<file path="src/rtl/mem_port_arbiter_pkg.sv">
// Shared types and constants for the memory port arbiter: FSM states,
// requester IDs, the error response word and the access legality check.
package mem_port_arbiter_pkg;

    typedef enum logic {
        IDLE   = 1'b0,
        ACCESS = 1'b1
    } state_t;

    typedef enum logic {
        REQ_I = 1'b0,
        REQ_D = 1'b1
    } req_id_t;

    localparam logic [31:0] ERR_DATA = 32'h0;

    // An access is illegal if it is not word aligned or lies past the last word.
    function automatic logic addr_bad(input logic [31:0] addr, input logic [31:0] max_addr);
        return (addr[1:0] != 2'b00) || (addr > max_addr);
    endfunction

endpackage

</file>
<file path="src/rtl/mem_port_arbiter_prio.sv">
// Priority decision between fetch and data requesters, with a starvation
// counter that hands the port to fetch after pStarveLimit back-to-back data grants.
module mem_port_arbiter_prio
    import mem_port_arbiter_pkg::*;
#(
    parameter logic [7:0] pStarveLimit = 8'd4
) (
    input  logic iwClk,
    input  logic iwRst,
    input  logic iwIReq,
    input  logic iwDReq,
    input  logic iwIdle,
    input  logic iwGrant,
    output logic owWinner
);

    logic [7:0] starve_q, starve_d;

    always_comb begin
        owWinner = REQ_I;
        if (iwDReq && !(iwIReq && (starve_q == pStarveLimit))) begin
            owWinner = REQ_D;
        end
    end

    // NOTE: every always_comb output gets a default first so no latch is inferred.
    always_comb begin
        starve_d = starve_q;
        if (iwGrant && (owWinner == REQ_I)) begin
            starve_d = 8'd0;
        end else if (iwGrant && iwIReq) begin
            starve_d = starve_q + 8'd1;
        end else if (iwIdle && !iwIReq) begin
            starve_d = 8'd0;
        end
    end

    // NOTE: sequential state uses non-blocking assignments only.
    always_ff @(posedge iwClk) begin
        if (iwRst) begin
            starve_q <= 8'd0;
        end else begin
            starve_q <= starve_d;
        end
    end

endmodule

</file>
<file path="src/rtl/mem_port_arbiter.sv">
// Two-requester arbiter for the single memory port: accepts one request,
// spends one ACCESS cycle on the memory, then returns a registered response.
module mem_port_arbiter
    import mem_port_arbiter_pkg::*;
#(
    parameter logic [31:0] pWords       = 32'd44,
    parameter logic [7:0]  pStarveLimit = 8'd4
) (
    input  logic        iwClk,
    input  logic        iwRst,
    input  logic        iwIReq,
    input  logic [31:0] iwIAddr,
    output logic        owIAck,
    output logic        owIValid,
    output logic [31:0] owIData,
    output logic        owIErr,
    input  logic        iwDReq,
    input  logic [31:0] iwDAddr,
    input  logic [31:0] iwDWdata,
    input  logic [3:0]  iwDWstrb,
    output logic        owDAck,
    output logic        owDValid,
    output logic [31:0] owDRdata,
    output logic        owDErr,
    output logic [31:0] owMemReadAddr,
    output logic [31:0] owMemWriteAddr,
    output logic [31:0] owMemWriteData,
    output logic [3:0]  owMemWstrb,
    input  logic [31:0] iwMemReadData
);

    localparam logic [31:0] MAX_ADDR = (pWords << 2) - 32'd4;

    state_t      state_q, state_d;
    req_id_t     id_q, id_d;
    logic        err_q, err_d;
    logic [31:0] addr_q, addr_d;
    logic [31:0] wdata_q, wdata_d;
    logic [3:0]  wstrb_q, wstrb_d;
    logic        i_valid_q, i_valid_d, i_err_q, i_err_d;
    logic [31:0] i_data_q, i_data_d;
    logic        d_valid_q, d_valid_d, d_err_q, d_err_d;
    logic [31:0] d_data_q, d_data_d;
    logic        winner;
    logic        idle;
    logic        grant;

    // Acks are combinational, so they must also be held off while reset is asserted.
    assign idle   = (state_q == IDLE) && !iwRst;
    assign owIAck = idle && iwIReq && (winner == REQ_I);
    assign owDAck = idle && iwDReq && (winner == REQ_D);
    assign grant  = owIAck || owDAck;

    mem_port_arbiter_prio #(
        .pStarveLimit (pStarveLimit)
    ) u_prio (
        .iwClk    (iwClk),
        .iwRst    (iwRst),
        .iwIReq   (iwIReq),
        .iwDReq   (iwDReq),
        .iwIdle   (idle),
        .iwGrant  (grant),
        .owWinner (winner)
    );

    always_comb begin
        state_d   = state_q;
        id_d      = id_q;
        err_d     = err_q;
        addr_d    = addr_q;
        wdata_d   = wdata_q;
        wstrb_d   = wstrb_q;
        i_valid_d = 1'b0;
        i_data_d  = i_data_q;
        i_err_d   = i_err_q;
        d_valid_d = 1'b0;
        d_data_d  = d_data_q;
        d_err_d   = d_err_q;
        if (state_q == IDLE) begin
            if (grant) begin
                id_d    = owDAck ? REQ_D : REQ_I;
                addr_d  = owDAck ? iwDAddr : iwIAddr;
                wdata_d = owDAck ? iwDWdata : 32'h0;
                err_d   = addr_bad(addr_d, MAX_ADDR);
                // Illegal accesses still take the ACCESS cycle but never write.
                wstrb_d = (owDAck && !err_d) ? iwDWstrb : 4'h0;
                state_d = ACCESS;
            end
        end else begin
            state_d = IDLE;
            wstrb_d = 4'h0;
            if (id_q == REQ_D) begin
                d_valid_d = 1'b1;
                d_data_d  = err_q ? ERR_DATA : iwMemReadData;
                d_err_d   = err_q;
            end else begin
                i_valid_d = 1'b1;
                i_data_d  = err_q ? ERR_DATA : iwMemReadData;
                i_err_d   = err_q;
            end
        end
    end

    // NOTE: every register here is control or datapath state, so all are reset.
    always_ff @(posedge iwClk) begin
        if (iwRst) begin
            state_q   <= IDLE;
            id_q      <= REQ_I;
            err_q     <= 1'b0;
            addr_q    <= 32'h0;
            wdata_q   <= 32'h0;
            wstrb_q   <= 4'h0;
            i_valid_q <= 1'b0;
            i_data_q  <= 32'h0;
            i_err_q   <= 1'b0;
            d_valid_q <= 1'b0;
            d_data_q  <= 32'h0;
            d_err_q   <= 1'b0;
        end else begin
            state_q   <= state_d;
            id_q      <= id_d;
            err_q     <= err_d;
            addr_q    <= addr_d;
            wdata_q   <= wdata_d;
            wstrb_q   <= wstrb_d;
            i_valid_q <= i_valid_d;
            i_data_q  <= i_data_d;
            i_err_q   <= i_err_d;
            d_valid_q <= d_valid_d;
            d_data_q  <= d_data_d;
            d_err_q   <= d_err_d;
        end
    end

    assign owIValid       = i_valid_q;
    assign owIData        = i_data_q;
    assign owIErr         = i_err_q;
    assign owDValid       = d_valid_q;
    assign owDRdata       = d_data_q;
    assign owDErr         = d_err_q;
    assign owMemReadAddr  = addr_q;
    assign owMemWriteAddr = addr_q;
    assign owMemWriteData = wdata_q;
    assign owMemWstrb     = wstrb_q;

endmodule

</file>
<file path="config.mk">
export PLATFORM = asap7
export DESIGN_NAME = mem_port_arbiter
export DESIGN_NICKNAME = d
export VERILOG_FILES = /design/src/rtl/mem_port_arbiter_pkg.sv /design/src/rtl/mem_port_arbiter_prio.sv /design/src/rtl/mem_port_arbiter.sv
export SDC_FILE = /design/constraint.sdc
export NUM_CORES = 1
export LEC_CHECK = 0
export BUFFER_PORTS_ARGS = -buffer_cell BUFx2_ASAP7_75t_R
export CAP_MARGIN = 20
export CORE_UTILIZATION = 30
export CORNER = WC
export CTS_CLUSTER_SIZE = 28
export DETAILED_ROUTE_END_ITERATION = 8
export PLACE_DENSITY = 0.58
export SYNTH_ARGS = -nofsm -noshare
export SYNTH_HDL_FRONTEND = slang
export SYNTH_SLANG_ARGS = --single-unit
</file>
<file path="constraint.sdc">
# times in ps, capacitances in fF
create_clock -name iwClk -period 1540 [get_ports iwClk]
set_input_delay 308 -clock iwClk [delete_from_list [all_inputs] [get_ports iwClk]]
set_output_delay 308 -clock iwClk [all_outputs]
set_load 5 [all_outputs]
</file>
==> reports/results.ini <==
[setup_path]
crit_family = buffers and inverters
required_ps = 1232
critPathMaxFanout = 62
r2r-end = owMemWstrb[2]
cp_num_buf_inv = 4
cp_common_cell = BUFx2
cp_slowest_cell = INVx4
endpoint_kind = output port
start_kind = input pin
r2r-start = state_q
worstSetupPathType = in2out
crit_path_max_incr_delay_ps = 87
path_cells = BUFx2 -> OR3x1 -> BUFx2 -> OR2x6 -> INVx4 -> BUFx2
rr_worst_depth = 10
cp.arrival_ps = 780
r2r_setup_slack_ps = 697

[global_route]
grt_pass1_vias = 7390
grtUsagem4 = 0.04874
grt_max_degree = 75
overflow = 0
m2_usage = 0.1664
grt_usage = 0.07528
busiest_layer = M2
grt_pass1_wl_um = 4025
gr-usage-m3 = 0.1230

[route]
antenna_left = 0
drc = 0
drtIter0Drc = 195
wirelength_um = 2712
vias = 8038
firstDrtPassIters = 4
via_per_inst = 6.772
wl_per_cell_um = 2.285

[place]
post-dp-hpwl_um = 1986
numPortBuffers = 305
gp_congestion = 0.5744

[min_path]
min_from = owIData[27]
holdPathEnd = owIData[27]
hold_class = reg2reg
holdPathStages = 2

[yosys]
synth_top_cell_area_share = 0.4105
avgSynthCellArea_um2 = 0.1165
synth_area_um2 = 104.4
synth_area_leader_cell = DFFHQNx1
ys_seq_area_frac = 0.4105
syn_nets = 1032
synth.distinct_cells = 28
synthTopCellsByArea = DFFHQNx1 41%, BUFx2 13%, OA211x2 8.0%, INVx1 6.5%, AO21x1 5.3%
syn_inst = 896
synth-seq-cells = 147
yosys_warnings = 1

[timing]
finalSetupViolations = 0
worstMarginPinSlew_ps = 235.6
rsz0062_at_grt = false
fmax_ghz = 0.9192
hold_viol = 0
fin_skew_ps = 10.90
final.setup.tns_ps = 0
timing.final.crit_share = 0.7064
holdWs_ps = 94.20
slew_viol_final = 0
slew_headroom = 0.2638
fin_crit_ps = 1088

[cts]
root_buffer = BUFx4
clock_sinks = 147
clk_latency_ps = 129
cts_resized = 0
cts_buffers = 17
hold_buffers = 0
cts.path.max_buffers = 2
htree_levels = 4
cts_tree = built
cts_setup_buffers = 0
clk_pin_slew_ps = 23

[final_layout]
drive_gt1_frac = 0.4443
fill_cells = 1707
multi_input_area_um2 = 40.37
syn2layout_area_growth_pct = 18.08
diodes = 0
fin_nets = 1174
final_core_util = 0.3605
seqCellArea_um2 = 42.88

[power_and_ir_drop]
power.density_nw_per_um2 = 1971
ir_worst_vdd_uv = 582.8
p_total_mw = 0.2431
power.leakage_nw = 1635

[die]
dieArea_um2 = 426.7
rows = 68
die_x_um = 20.66
io_pins = 306
start_util = 0.3053
coreArea_um2 = 342.0
die_y_um = 20.66

[flow_run]
drv_cap = 0

[run_status]
outcome = finished, final reports clean

==> synthesized netlist by cell type <==
master and instances:
OR2x6 1, AND2x2 29, BUFx3 7, OR3x1 63, AOI21x1 37, OR4x1 12, AOI22x1 1, DFFHQNx1 147
AND4x1 6, OA211x2 72, OR2x2 2, INVx1 154, AO21x1 63, BUFx2 183, OA21x2 9, NOR3x1 1
AND2x4 1, BUFx6f 2, NOR2x1 6, OAI21x1 3, INVx2 2, AOI211x1 1, AO32x1 38, AND3x1 8
NAND2x1 45, INVx4 1, AND5x2 1, AO22x1 1
==> cells in the final DEF (no fill, tap or decap), types with 8 or more instances in the layout <==
cell type,count
AND2x2,29
AND3x1,8
AO21x1,63
AO32x1,38
AOI21x1,37
BUFx10,18
BUFx2,315
DFFHQNx1,146
INVx1,153
NAND2x1,45
OA211x2,72
OA21x2,9
OR3x1,63
OR4x1,12
==> per-stage QoR <==
stage          worst slack (ps)  std cells  area, um2
2_1_floorplan             602.3        896      104.4
3_3_place_gp              445.9       1155      117.2
3_5_place_dp              438.9       1155      117.2
4_1_cts                   452.9       1187      123.3
5_1_grt                   430.7       1187      123.3
6_report                  452.1       1187      123.3
==> routing by layer <==
metal	vias to the layer above	routed length, um
M7	-	0
M6	0	0
M5	0	183
M4	174	375
M3	586	1086
M2	4157	1066
M1	3121	-
==> worst register-to-register path: stages (launching register included) <==
cell and delay, ps:
DFFHQNx1 114, INVx2 32, OR3x1 46, BUFx2 72, OR2x6 79, INVx4 89, BUFx2 167, AO21x1 64
AND4x1 51, AND4x1 59, AO32x1 46
==> worst max path at each step <==
stage / startpoint / endpoint / cells after the start
after floorplan: iwIReq / owDAck / 8
after global placement: iwRst / owMemWstrb[1] / 10
after detailed placement: iwRst / owMemWstrb[2] / 10
after CTS: iwRst / owDAck / 6
after global routing: iwRst / owDAck / 6
final: iwRst / owDAck / 6
==> final cells by class <==
class                           count  area share
Sequential cell                   147      0.3478
Multi-Input combinational cell    400      0.3274
Inverter                          157     0.05640
Clock inverter                     10     0.01135
Timing Repair Buffer              315      0.1866
Tap cell                          136     0.03216
Clock buffer                       22     0.03831
==> sequential cells by signal, summed over array words and instances (netlist names) <==
signal	count
err_q	1
id_q	1
owDErr	1
owDRdata	32
owDValid	1
owIData	32
owIErr	1
owIValid	1
owMemReadAddr	32
owMemWriteData	32
owMemWstrb	4
state_q	1
u_prio.starve_q	8
==> logic make-up after synthesis <==
kind of cell           count (synthesis)  share of synthesized area
AOI/OAI and AO/OA                    225                     0.2335
DFF                                  147                     0.4105
buffers and inverters                349                     0.2029
and+or+nand+nor                      175                     0.1532
==> where the power goes <==
part           switching [mW]  internal (mW)
clock                  0.0382         0.0539
sequential            0.00264         0.0974
combinational          0.0299         0.0194
Note: power is estimated with default switching activity, not from simulation.
